==> src/rtl/layer_out_serializer.sv <==
// Collects one frame of parallel neuron outputs, then streams them one word per beat
// in neuron order while tracking the signed argmax of the frame.
module layer_out_serializer #(
   parameter int NN        = 30,
   parameter int dataWidth = 16,
   parameter int idxWidth  = 5
) (
   input  logic                    clk,
   input  logic                    rst,
   input  logic [NN-1:0]           o_valid,
   input  logic [NN*dataWidth-1:0] x_out,
   input  logic                    out_ready,
   input  logic                    clr_err,
   output logic [dataWidth-1:0]    data_out,
   output logic                    data_valid,
   output logic                    data_last,
   output logic [idxWidth-1:0]     max_idx,
   output logic                    busy,
   output logic                    overrun
);

   // state   | meaning
   // COLLECT | latching per-neuron values until every neuron has reported
   // SHIFT   | streaming buffered words, one per accepted beat
   typedef enum logic {COLLECT, SHIFT} state_t;

   localparam logic [idxWidth-1:0] LAST_IDX = idxWidth'(NN - 1);

   state_t                       state_q, state_d;
   logic [NN-1:0]                captured;
   logic [dataWidth-1:0]         buf_mem [NN];
   logic [idxWidth-1:0]          idx;
   logic [idxWidth-1:0]          run_idx;
   logic signed [dataWidth-1:0]  run_max;
   logic signed [dataWidth-1:0]  cur_word;
   logic                         all_in;
   logic                         last_beat;
   logic                         new_max;
   logic                         ovr_set;

   assign cur_word  = buf_mem[idx];
   assign all_in    = &(captured | o_valid);
   assign last_beat = (state_q == SHIFT) && out_ready && (idx == LAST_IDX);
   // Strictly greater keeps the lowest index on ties; idx 0 restarts the search.
   assign new_max   = (idx == '0) || (cur_word > run_max);
   assign ovr_set   = (state_q == COLLECT) ? |(o_valid & captured) : |o_valid;
   assign busy      = (state_q == SHIFT);

   always_comb begin
      state_d = state_q;
      case (state_q)
         COLLECT: if (all_in)    state_d = SHIFT;
         SHIFT:   if (last_beat) state_d = COLLECT;
         default:                state_d = COLLECT;
      endcase
   end

   always_ff @(posedge clk or negedge rst) begin
      if (!rst) begin
         state_q    <= COLLECT;
         captured   <= '0;
         idx        <= '0;
         data_out   <= '0;
         data_valid <= 1'b0;
         data_last  <= 1'b0;
         max_idx    <= '0;
         overrun    <= 1'b0;
         run_max    <= '0;
         run_idx    <= '0;
      end else begin
         state_q <= state_d;
         overrun <= ovr_set | (overrun & ~clr_err);
         if (state_q == COLLECT) begin
            captured   <= captured | o_valid;
            idx        <= '0;
            data_valid <= 1'b0;
            data_last  <= 1'b0;
         end else if (out_ready) begin
            data_out   <= cur_word;
            data_valid <= 1'b1;
            data_last  <= (idx == LAST_IDX);
            if (new_max) begin
               run_max <= cur_word;
               run_idx <= idx;
            end
            if (idx == LAST_IDX) begin
               captured <= '0;
               idx      <= '0;
               max_idx  <= new_max ? idx : run_idx;
            end else begin
               idx <= idx + idxWidth'(1);
            end
         end else begin
            data_valid <= 1'b0;
            data_last  <= 1'b0;
         end
      end
   end

   // Buffer needs no reset: a word is only read after its neuron was captured.
   always_ff @(posedge clk) begin
      if (state_q == COLLECT) begin
         for (int i = 0; i < NN; i++) begin
            if (o_valid[i] && !captured[i])
               buf_mem[i] <= x_out[i*dataWidth +: dataWidth];
         end
      end
   end

endmodule

==> config.mk <==
export PLATFORM = asap7
export DESIGN_NAME = layer_out_serializer
export DESIGN_NICKNAME = d
export VERILOG_FILES = /design/src/rtl/layer_out_serializer.sv
export SDC_FILE = /design/constraint.sdc
export NUM_CORES = 1
export LEC_CHECK = 0
export BUFFER_PORTS_ARGS = -buffer_cell BUFx3_ASAP7_75t_R
export CORE_AREA = 2 2 23.2 33.9
export CORNER = BC
export CTS_BUF_LIST = BUFx8_ASAP7_75t_R
export DETAILED_ROUTE_END_ITERATION = 7
export DIE_AREA = 0 0 25.2 35.9
export PLACE_DENSITY = 0.83
export SYNTH_ARGS = -nofsm -noshare
export SYNTH_HDL_FRONTEND = slang
export SYNTH_SLANG_ARGS = --single-unit
==> constraint.sdc <==
# times in ps, capacitances in fF
create_clock -name clk -period 495 [get_ports clk]
set_clock_uncertainty 10 [all_clocks]
set_input_delay 148.5 -clock clk [delete_from_list [all_inputs] [get_ports clk]]
set_output_delay 148.5 -clock clk [all_outputs]
set_load 2 [all_outputs]
# Word level (Yosys, flattened, before mapping)
# Memory sizes are Yosys's and may differ from the RTL's.
# Cells that the tools add are included.
# W data, S select, Z words.
# classes
n_div	0
n_addsub	1
n_mul	0
shifts	0
bitwise	6
order_cmp	1
reduce_logical	71
mux	105
eq_ne	3
# op_table
operator	count
$mux W1	97
$mux W30	3
$reduce_or A30 Y1	2
$logic_and A1 B1 Y1	32
$and A30 B30 Y30	1
$logic_not A1 Y1	30
$or A30 B30 Y30	1
$reduce_and A30 Y1	1
$mux W5	4
$gt A16 B16 Y1	1
$reduce_and A3 Y1	2
$add A5 B1 Y5 const B	1
$eq A5 B5 Y1 const B	1
$logic_not A5 Y1	1
$reduce_and A2 Y1	2
$ne A2 B1 Y1 const B	1
$ne A2 B2 Y1 const B	1
$not A1 Y1	2
$pmux W1 S2	1
$and A1 B1 Y1	1
$logic_or A1 B1 Y1	1
$or A1 B1 Y1	1
# totals
ram_bits	480
latchBits	0
ff_bits	81
memories	1
romBits	0
wordCells	198
output_inout_bits	25
# mem_list
name	depth	width	read_ports	rd_ports_with_merged_regs	wr	line_no	source
buf_mem	30	16	1	0	30	31	logic [dataWidth-1:0] buf_mem [NN];

# Depth between registers and ports, before layout
# Gate-level depths: netlist of run 1.
# logic_depth
depth_word	5
ltp_mapped	15

# Least setup slack after synthesis of run 1
# OpenSTA, ideal clock, no wires.
# synth_timing
kind	register to register
from	reg idx[1]
to	reg run_max[3]
stages_incl_launch_ff	14
period_less_slack_ps	364.1
required_time_ps	470.3
arrival_time_ps	339.4
setup_ps	14.7
setup_slack_ps	130.9
path_cell_list	DFFASRHQNx1 BUFx4f BUFx2 BUFx2 OA211x2 OR4x1 OA211x2 XNOR2x2 AND5x1 AO32x2 AND2x2 OR3x1 BUFx3 AO22x2
# synth_via
elab_chain_len	4
word_cells_on_any_way	5
classes_between	1 x order compare; 3 x reduce/logical; 1 x memory
# synth_rtl
item	line_no	source
start, declared	32	logic [idxWidth-1:0] idx;
start signal, assigned	91	idx <= idx + idxWidth'(1);
$mem_v2 Z30 W16	-	
$gt A16 B16 Y1	45	assign new_max = (idx == '0) || (cur_word > run_max);
$logic_or A1 B1 Y1	45	
$reduce_and A3 Y1 (no source line)	-	
end signal, assigned	83	run_max <= cur_word;
end, declared	34	logic signed [dataWidth-1:0] run_max;
# Parallel ways exist; a longest one is shown, timed or not.
# A chain may end at the register's enable or synchronous reset.

# Final worst setup path of run 1
# layout_timing
from	reg idx[0]
to	reg run_idx[2]
# layout_via
elab_chain_len	4
word_cells_on_any_way	5
classes_between	1 x order compare; 1 x mux; 2 x reduce/logical; 1 x memory
# layout_rtl
item	line_no	source
$mem_v2 Z30 W16	-	
$gt A16 B16 Y1	45	
$logic_or A1 B1 Y1 *	45	
$mux W5 *	-	
end signal, assigned	84	run_idx <= idx;
end, declared	33	logic [idxWidth-1:0] run_idx;
# Every way passes the cells marked *; elsewhere a longest branch is shown, timed or not.

==> results of run 1 <==
-- power groups by stage --
stage	Clock (mW)	Sequential, mW	Combinational [mW]
final	1.26	4.05	5.17
after global routing	1.31	4.09	5.32
after CTS	1.26	4.04	5.10
after detailed placement	0	4.09	5.08
after global placement	0	4.08	5.02
after floorplan	0	3.97	4.42
-- registers in the layout, indices dropped and copies added (netlist names) --
| register | cells |
|---|---|
| buf_mem | 480 |
| captured | 30 |
| data_last | 1 |
| data_out | 16 |
| busy | 1 |
| overrun | 1 |
| max_idx | 5 |
| run_idx | 5 |
| data_valid | 1 |
| idx | 5 |
| run_max | 16 |
-- area by class of cell --
| class | count | area (um^2) |
|---|---|---|
| inverters | 184 | 8.12 |
| well taps | 234 | 6.82 |
| fillers | 3428 | 221 |
| multi-input cells | 1967 | 190 |
| repair buffers | 593 | 52.8 |
| clock inverters | 35 | 1.69 |
| tie cells | 81 | 3.54 |
| flip-flops and latches | 561 | 171 |
| clock buffers | 70 | 12.2 |
-- worst paths after layout --
kind / from / endpoint / slack, ps / cells past startpoint
max: idx[0] / run_idx[2] / 13 / 12
min: run_idx[1] / run_idx[1] / 30 / 1
max reg2reg: idx[0] / run_idx[2] / 13 / 12
min reg2reg: run_idx[1] / run_idx[1] / 30 / 1
max in group asynchronous: rst / captured[3] / 318 / 2
min in group asynchronous: rst / captured[13] / 86 / 1
-- worst reg2reg max path, delay by kind of cell, from the launching register on --
family	cells	stage delay, ps
and+or+nand+nor	5	209
AOI/OAI and AO/OA	6	162
DFF	1	60
buffers and inverters	1	33
-- logic make-up after synthesis --
kind of cell             count (synthesis)  synth area share (%)
flip-flops                             561                  44.4
AO/OA/AOI/OAI                          964                  26.0
buffers and inverters                  382                  6.23
adder cells (fa/ha/maj)                  3                 0.102
other                                    1                0.0114
AND/OR/NAND/NOR                        990                  22.9
XOR/XNOR                                10                 0.421
-- per-layer routing --
metal,GRT usage [%],vias to the layer above,share of wire (%)
M1,-,10800,-
M2,30.2,15700,30
M6,0.0535,4,0.034
M3,29.4,2752,45
M7,0.345,-,0.25
M5,7.51,10,8.5
M4,7.31,516,17
-- metrics by stage --
step	util, %	setup WS (ps)	total power [mW]
2_1_floorplan	-	131	8.39
3_3_place_gp	64.8	34.9	9.09
3_5_place_dp	64.8	26.8	9.17
4_1_cts	66.9	17.5	10.4
5_1_grt	66.9	2.52	10.7
6_report	66.9	12.7	10.5
-- cell usage after synthesis (34+ instances only) --
| cell type | instances | area [um^2] |
|---|---|---|
| AO21x1 | 614 | 53.7 |
| NOR2x1 | 513 | 44.9 |
| DFFHQNx1 | 480 | 140 |
| INVx1 | 181 | 7.92 |
| BUFx2 | 159 | 11.6 |
| NAND2x1 | 146 | 12.8 |
| AND2x2 | 117 | 10.2 |
| OA211x2 | 115 | 13.4 |
| DFFASRHQNx1 | 81 | 30.7 |
| OR2x2 | 76 | 6.65 |
| OA21x2 | 53 | 5.41 |
| AND3x1 | 49 | 4.29 |
| OAI21x1 | 41 | 4.78 |
| OR3x1 | 34 | 2.97 |
==> results.sh, run 1 <==
export IMPL_status="finished clean"
export IMPL_holdBufCountCts=0
export IMPL_p_clk_share_pct=12.0
export IMPL_postCtsSetupRepairBufs=0
export IMPL_min_path_type="reg -> reg"
export IMPL_grt_pass1_wl_um=16800
export IMPL_clockBufferDepth=3
export IMPL_cpPeakStageDelay_ps=60
export IMPL_io_pins=539
export IMPL_crit_path_end_kind="register"
export IMPL_placed_cells=3620
export IMPL_cts_made_buffers=57
export IMPL_p_per_area_nw_per_um2=23500
export IMPL_avgViaCountPerCell=8.02
export IMPL_cts_tree="done"
export IMPL_vias=29900
export IMPL_grt_use_total_pct=15.1
export IMPL_setup_tns_ps=0
export IMPL_worst_pin_slew_ps=256
export IMPL_clk_pin_slew_ps=14
export IMPL_drcViolationCount=0
export IMPL_cp_arrival_ps=535
export IMPL_leakage_nw=265
export IMPL_setup_viol=0
export IMPL_die_w_um=25.2
export IMPL_synthCells=2911
export IMPL_required_ps=548
export IMPL_critical_path_class="reg -> reg"
export IMPL_core_area_um2=667
export IMPL_route_m3_wl_um=5380
export IMPL_grt_pass1_vias=26600
export IMPL_fin_area_um2=446
export IMPL_async_flop_share_pct=14.4
export IMPL_ir_worst_vdd_mv=8.88
export IMPL_clock_latency_ps=72
export IMPL_cts_sinks=561
export IMPL_critPathBufInv=1
export IMPL_fp_dieH_um=35.9
export IMPL_power_frac_comb_pct=49.3
export IMPL_antenna_cells=0
export IMPL_gp_congestion=0.676
export IMPL_antenna_left=0
export IMPL_timing_fmax_ghz=2.07
export IMPL_p_int_mw=6.63
export IMPL_synth_flop_cell="DFFHQNx1"
export IMPL_final_period_utilization_pct=97.4
export IMPL_ys_seq_area_share_pct=44.4
export IMPL_dpl_cell_area_um2=432
export IMPL_p_sw_mw=3.85
export IMPL_routed_wl_m4_um=1980
export IMPL_startpoint_type="register"
export IMPL_grt_max_degree=100
export IMPL_num_rows=117
export IMPL_drt_iter0_markers=772
export IMPL_mostFrequentLayoutCell="AO21x1"
export IMPL_syn2layout_area_growth_pct=16.0
export IMPL_htree_levels=2
export IMPL_swShare_pct=36.7
export IMPL_cts_root_buf="BUFx8"
export IMPL_routedWlPerCell_um=3.20
export IMPL_synth_area_per_cell_um2=0.132
export IMPL_dp_hpwl_um=9520
export IMPL_path_cells="BUFx24, AND2x4, AO21x1, AOI221x1, AOI211x1, OR4x1, OA211x2, AND5x1, AO32x2, AND2x2, OR3x4, AO32x1"
export IMPL_cap_viol_max_count=0
export IMPL_drt_pre_antenna_iters=4
export IMPL_m2Wirelength_um=3520
export IMPL_finalMaxSlewViolations=0
export IMPL_mostFrequentLayoutCells="AO21x1, BUFx3, NOR2x1"
export IMPL_drt_total_wl_um=11900
export IMPL_drive_above_1_share_pct=31.6
export IMPL_yosysUniqueCellTypes=45
export IMPL_ys_warn_count=3
export IMPL_cp_max_fo=99
export IMPL_pwr_share_seq_pct=38.7
export IMPL_holdWs_ps=30.2
export IMPL_cts_resized=0
export IMPL_hold_viol=0
export IMPL_fin_cells=3725
export IMPL_maxSlewHeadroom_pct=20.0
export IMPL_final_nets=3959
export IMPL_die_area_um2=905
export IMPL_cp_top_family="compound AO/OA/AOI/OAI gates"
export IMPL_ys_seq_elements=561
export IMPL_grt_setup_unrepaired="false"
export IMPL_grt_overflow=0
export IMPL_initial_utilization_pct=57.7
export IMPL_period_needed_ps=482
export IMPL_cpMaxStageDelayCell="DFFASRHQNx1"
export IMPL_portBuffers=538
export IMPL_synthesis_area_um2=385
No activity file was read; power rests on OpenSTA's default activity.
==> run 2: changes to the inputs <==
--- a/config.mk
+++ b/config.mk
@@ -6,12 +6,13 @@
 export NUM_CORES = 1
 export LEC_CHECK = 0
 export BUFFER_PORTS_ARGS = -buffer_cell BUFx3_ASAP7_75t_R
-export CORE_AREA = 2 2 23.2 33.9
+export CORE_AREA = 2 2 27.9 28.1
 export CORNER = BC
 export CTS_BUF_LIST = BUFx8_ASAP7_75t_R
 export DETAILED_ROUTE_END_ITERATION = 7
-export DIE_AREA = 0 0 25.2 35.9
+export DIE_AREA = 0 0 29.9 30.1
 export PLACE_DENSITY = 0.83
+export SETUP_SLACK_MARGIN = 10.0
 export SYNTH_ARGS = -nofsm -noshare
 export SYNTH_HDL_FRONTEND = slang
 export SYNTH_SLANG_ARGS = --single-unit
==> constraint.sdc (replaced) <==
# times in ps, capacitances in fF
create_clock -name clk -period 520 [get_ports clk]
set_clock_uncertainty 10 [all_clocks]
set_input_delay 156 -clock clk [delete_from_list [all_inputs] [get_ports clk]]
set_output_delay 156 -clock clk [all_outputs]
set_load 2 [all_outputs]
==> results.sh, run 2 (synthesis results as in run 1) <==
export IMPL_finalPower_mw=10.1
export IMPL_final_core_util_pct=66.8
export IMPL_cts_sinks=561
export IMPL_timing_fmax_ghz=1.81
export IMPL_holdBufCountCts=0
export IMPL_dp_hpwl_um=9380
export IMPL_routedWlPerCell_um=3.21
export IMPL_portBuffers=538
export IMPL_grt_setup_unrepaired="false"
export IMPL_swShare_pct=36.3
export IMPL_clock_latency_ps=70
export IMPL_antenna_left=0
export IMPL_grt_overflow=0
export IMPL_vias=30000
export IMPL_critPathBufInv=2
export IMPL_largest_reg_flops=480
export IMPL_mostFrequentLayoutCells="AO21x1, BUFx3, NOR2x1"
export IMPL_finalMaxSlewViolations=0
export IMPL_htree_levels=3
export IMPL_initial_utilization_pct=57.5
export IMPL_core_area_um2=669
export IMPL_hold_viol=0
export IMPL_grt_max_degree=234
export IMPL_num_rows=96
export IMPL_fin_area_um2=447
export IMPL_fin_ws_ps=-33.2
export IMPL_cp_top_family="simple AND/OR/NAND/NOR gates"
export IMPL_holdWs_ps=29.4
export IMPL_grt_pass1_wl_um=16900
export IMPL_drt_pre_antenna_iters=4
export IMPL_gp_congestion=0.648
export IMPL_mostFrequentLayoutCell="AO21x1"
export IMPL_status="finished with violations"
export IMPL_syn2layout_area_growth_pct=16.2
export IMPL_dpl_cell_area_um2=431
export IMPL_cpMaxStageDelayCell="AND2x2"
export IMPL_avgViaCountPerCell=8.06
export IMPL_fp_dieH_um=30.1
export IMPL_clockBufferDepth=3
export IMPL_die_w_um=29.9
export IMPL_io_pins=539
export IMPL_cpPeakStageDelay_ps=55
export IMPL_min_path_type="reg -> reg"
export IMPL_antenna_cells=0
export IMPL_crit_path_end_kind="register"
export IMPL_top_register="buf_mem"
export IMPL_die_area_um2=900
export IMPL_power_frac_comb_pct=48.8
export IMPL_grt_pass1_vias=27000
export IMPL_required_ps=572
export IMPL_maxSlewHeadroom_pct=8.34
export IMPL_pre_cts_slack_ps=37.4
export IMPL_cts_root_buf="BUFx8"
export IMPL_startpoint_type="register"
export IMPL_drcViolationCount=0
export IMPL_p_clk_share_pct=12.9
export IMPL_setup_viol=21
export IMPL_cap_viol_max_count=0
export IMPL_cts_tree="done"
export IMPL_postCtsSetupRepairBufs=0
export IMPL_p_int_mw=6.43
export IMPL_clk_pin_slew_ps=12
export IMPL_leakage_nw=265
export IMPL_drt_total_wl_um=11900
export IMPL_cts_made_buffers=66
export IMPL_grt_use_total_pct=15.3
export IMPL_pwr_share_seq_pct=38.3
export IMPL_reg_largest_list="buf_mem: 480 flops, captured: 30 flops"
export IMPL_worst_pin_slew_ps=293
export IMPL_ir_worst_vdd_mv=9.77
export IMPL_critical_path_class="reg -> reg"
export IMPL_cts_resized=0
export IMPL_p_per_area_nw_per_um2=22600
export IMPL_final_period_utilization_pct=106
export IMPL_period_needed_ps=553
export IMPL_cp_max_fo=178
export IMPL_p_sw_mw=3.67
export IMPL_drt_iter0_markers=852
export IMPL_cp_arrival_ps=606
export IMPL_final_nets=3954
export IMPL_drive_above_1_share_pct=31.6
export IMPL_violations="setup timing"
export IMPL_path_cells="BUFx24, BUFx24, AND2x2, AO21x1, OR2x2, AO21x1, AO32x1, OA211x2, AND5x1, AO32x2, AND2x2, OR3x4, AO22x2"
run 2: cell types whose count changed in the layout (fill, tap and decap cells not counted), sizes merged:
cell | previous run | this run
INV | 219 | 208
BUF | 663 | 660
run 2: power groups by stage:
stage | registers (mW) | logic (mW) | clock network, mW
final | 3.87 | 4.93 | 1.30
after global routing | 3.90 | 5.05 | 1.35
after CTS | 3.86 | 4.83 | 1.30
after detailed placement | 3.90 | 4.81 | 0
after global placement | 3.89 | 4.75 | 0
after floorplan | 3.77 | 4.21 | 0
run 2: final cells by class:
type	instances	area, um^2
Tie cell	81	3.54
Timing Repair Buffer	579	52.1
Sequential cell	561	171
Tap cell	241	7.03
Inverter	184	8.12
Fill cell	3519	222
Multi-Input combinational cell	1967	190
Clock inverter	24	1.20
Clock buffer	81	14.2
run 2: per-stage QoR:
step                      TNS [ps]  cells
after floorplan                  0   2991
after global placement           0   3612
after detailed placement         0   3612
after CTS                        0   3717
after global routing             0   3718
final                         -602   3718
run 2: worst paths after layout:
| kind | end | from | slack, ps | cells past startpoint |
|---|---|---|---|---|
| setup / recovery | run_max[10] | idx[0] | -33 | 13 |
| hold / removal | run_idx[1] | run_idx[1] | 29 | 1 |
| setup reg to reg | run_max[10] | idx[0] | -33 | 13 |
| hold reg to reg | run_idx[1] | run_idx[1] | 29 | 1 |
| max in group asynchronous | captured[20] | rst | 316 | 1 |
| min in group asynchronous | data_out[4] | rst | 99 | 1 |
run 2: worst register-to-register path: cells and delay by family, from the launching register on:
family,cells,stage delay (ps)
simple gates,5,258
flops,1,54
buf+inv,2,77
compound gates,6,149
run 2: layer usage:
metal,GRT usage [%],part of all wire [%],routed length (um),vias to the layer above
M2,32.0,30,3630,15700
M6,0,0.075,9,0
M3,29.2,45,5340,2839
M1,-,-,-,10800
M7,0,0,0,-
M5,6.67,7.3,876,12
M4,7.58,17,2090,563
==> run 3: changes to the inputs <==
--- a/config.mk
+++ b/config.mk
@@ -5,12 +5,12 @@
 export SDC_FILE = /design/constraint.sdc
 export NUM_CORES = 1
 export LEC_CHECK = 0
-export BUFFER_PORTS_ARGS = -buffer_cell BUFx3_ASAP7_75t_R
-export CORE_AREA = 2 2 27.9 28.1
+export CORE_AREA = 2 2 26.5 26.7
 export CORNER = BC
 export CTS_BUF_LIST = BUFx8_ASAP7_75t_R
 export DETAILED_ROUTE_END_ITERATION = 7
-export DIE_AREA = 0 0 29.9 30.1
+export DIE_AREA = 0 0 28.5 28.7
+export DONT_BUFFER_PORTS = 1
 export PLACE_DENSITY = 0.83
 export SETUP_SLACK_MARGIN = 10.0
 export SYNTH_ARGS = -nofsm -noshare
==> constraint.sdc (replaced) <==
# times in ps, capacitances in fF
create_clock -name clk -period 640 [get_ports clk]
set_clock_uncertainty 10 [all_clocks]
set_input_delay 192 -clock clk [delete_from_list [all_inputs] [get_ports clk]]
set_output_delay 192 -clock clk [all_outputs]
set_load 2 [all_outputs]
==> results.sh, run 3 (synthesis results as in run 1) <==
export IMPL_p_per_area_nw_per_um2=20200
export IMPL_syn2layout_area_growth_pct=2.39
export IMPL_r2r_slack_ps=80
export IMPL_ir_worst_vdd_mv=6.62
export IMPL_portBuffers=0
export IMPL_io_pins=539
export IMPL_cts_tree="done"
export IMPL_grt_use_total_pct=15.5
export IMPL_dp_hpwl_um=8700
export IMPL_crit_top_cell="AO22x2"
export IMPL_cap_viol_max_count=0
export IMPL_antenna_cells=0
export IMPL_fp_dieH_um=28.7
export IMPL_antenna_left=0
export IMPL_largest_reg_flops=480
export IMPL_postCtsSetupRepairBufs=0
export IMPL_routedWlPerCell_um=3.58
export IMPL_reg_largest_list="buf_mem: 480 flops, captured: 30 flops"
export IMPL_worst_pin_slew_ps=257
export IMPL_final_nets=3389
export IMPL_leakage_nw=225
export IMPL_startpoint_type="register"
export IMPL_p_int_mw=5.05
export IMPL_drt_pre_antenna_iters=5
export IMPL_finalMaxSlewViolations=0
export IMPL_swShare_pct=36.6
export IMPL_core_area_um2=593
export IMPL_maxSlewHeadroom_pct=19.8
export IMPL_status="finished clean"
export IMPL_final_period_utilization_pct=87.5
export IMPL_hold_viol=0
export IMPL_cp_max_fo=146
export IMPL_initial_utilization_pct=64.9
export IMPL_mostFrequentLayoutCell="AO21x1"
export IMPL_path_cells="BUFx6f, NOR2x1, AO22x2, AO32x1, OR4x1, AOI211x1, AND5x1, AO32x2, AND2x2, OR3x1, AO22x2"
export IMPL_grt_max_degree=147
export IMPL_min_path_type="reg -> reg"
export IMPL_grt_pass1_wl_um=15500
export IMPL_die_w_um=28.5
export IMPL_holdBufCountCts=0
export IMPL_final_core_util_pct=66.4
export IMPL_required_ps=684
export IMPL_setup_tns_ps=0
export IMPL_power_frac_comb_pct=48.5
export IMPL_placed_cells=2992
export IMPL_cts_made_buffers=61
export IMPL_cts_sinks=561
export IMPL_period_needed_ps=560
export IMPL_crit_path_end_kind="register"
export IMPL_avgViaCountPerCell=8.76
export IMPL_drive_above_1_share_pct=18.1
export IMPL_num_rows=90
export IMPL_p_sw_mw=2.91
export IMPL_top_register="buf_mem"
export IMPL_pwr_share_seq_pct=39.2
export IMPL_cpMaxStageDelayCell="NOR2x1"
export IMPL_timing_fmax_ghz=1.79
export IMPL_clock_latency_ps=72
export IMPL_htree_levels=2
export IMPL_cts_root_buf="BUFx8"
export IMPL_clk_pin_slew_ps=12
export IMPL_cpPeakStageDelay_ps=104
export IMPL_drt_total_wl_um=11100
export IMPL_grt_overflow=0
export IMPL_setup_viol=0
export IMPL_mostFrequentLayoutCells="AO21x1, NOR2x1, DFFHQNx1"
export IMPL_fin_cells=3097
export IMPL_critical_path_class="reg -> reg"
export IMPL_finalPower_mw=7.96
export IMPL_grt_pass1_vias=23800
export IMPL_vias=27100
export IMPL_clockBufferDepth=3
export IMPL_drcViolationCount=0
export IMPL_cts_resized=0
export IMPL_cp_arrival_ps=604
export IMPL_p_clk_share_pct=12.4
export IMPL_grt_setup_unrepaired="false"
export IMPL_drt_iter0_markers=805
export IMPL_gp_congestion=0.680
export IMPL_die_area_um2=818
==> run 3: critical path, delay by kind of cell, from the launching register on <==
kind,cells,cell delay [ps]
buffers and inverters,1,53
and+or+nand+nor,5,246
DFF,1,50
AOI/OAI and AO/OA,5,146
==> run 3: power by group through the flow <==
stage          Clock [mW]  Sequential [mW]  Combinational, mW
5_1_grt              1.02             3.15               3.97
3_3_place_gp            0             3.14               3.75
6_report            0.984             3.12               3.86
3_5_place_dp            0             3.15               3.79
4_1_cts             0.980             3.11               3.80
2_1_floorplan           0             3.07               3.42
==> run 3: path summary, 6_finish.rpt <==
kind	start	endpoint	cells past startpoint
min reg2reg	max_idx[3]	max_idx[3]	1
min	max_idx[3]	max_idx[3]	1
max in group asynchronous	rst	captured[5]	0
max reg2reg	idx[1]	run_max[7]	11
min in group asynchronous	rst	data_out[4]	0
max	idx[1]	run_max[7]	11
==> run 3: layout make-up <==
class	instances	area, um^2
flip-flops and latches	561	171
repair buffers	19	2.19
clock buffers	71	12.4
clock inverters	34	1.69
multi-input cells	1967	190
fillers	3034	199
tie cells	81	3.54
well taps	180	5.25
inverters	184	8.12
==> run 3: routing by layer <==
layer  share of wire, %  up-vias  global-route usage, %  wire length (um)
M7                    0        -                      0                 0
M6                0.081        0                      0                 9
M5                   11       18                   9.94              1210
M4                   20      610                   10.3              2170
M3                   40     2689                   26.2              4430
M2                   30    14100                   31.4              3280
M1                    -     9699                      -                 -
==> run 3: metrics by stage <==
stage	hold WS, ps	area [um^2]	setup WS (ps)
after detailed placement	29.1	380	108
after floorplan	26.9	388	272
final	29.7	394	80.1
after global routing	30.6	394	65.7
after CTS	29.3	394	104
after global placement	28.3	380	117
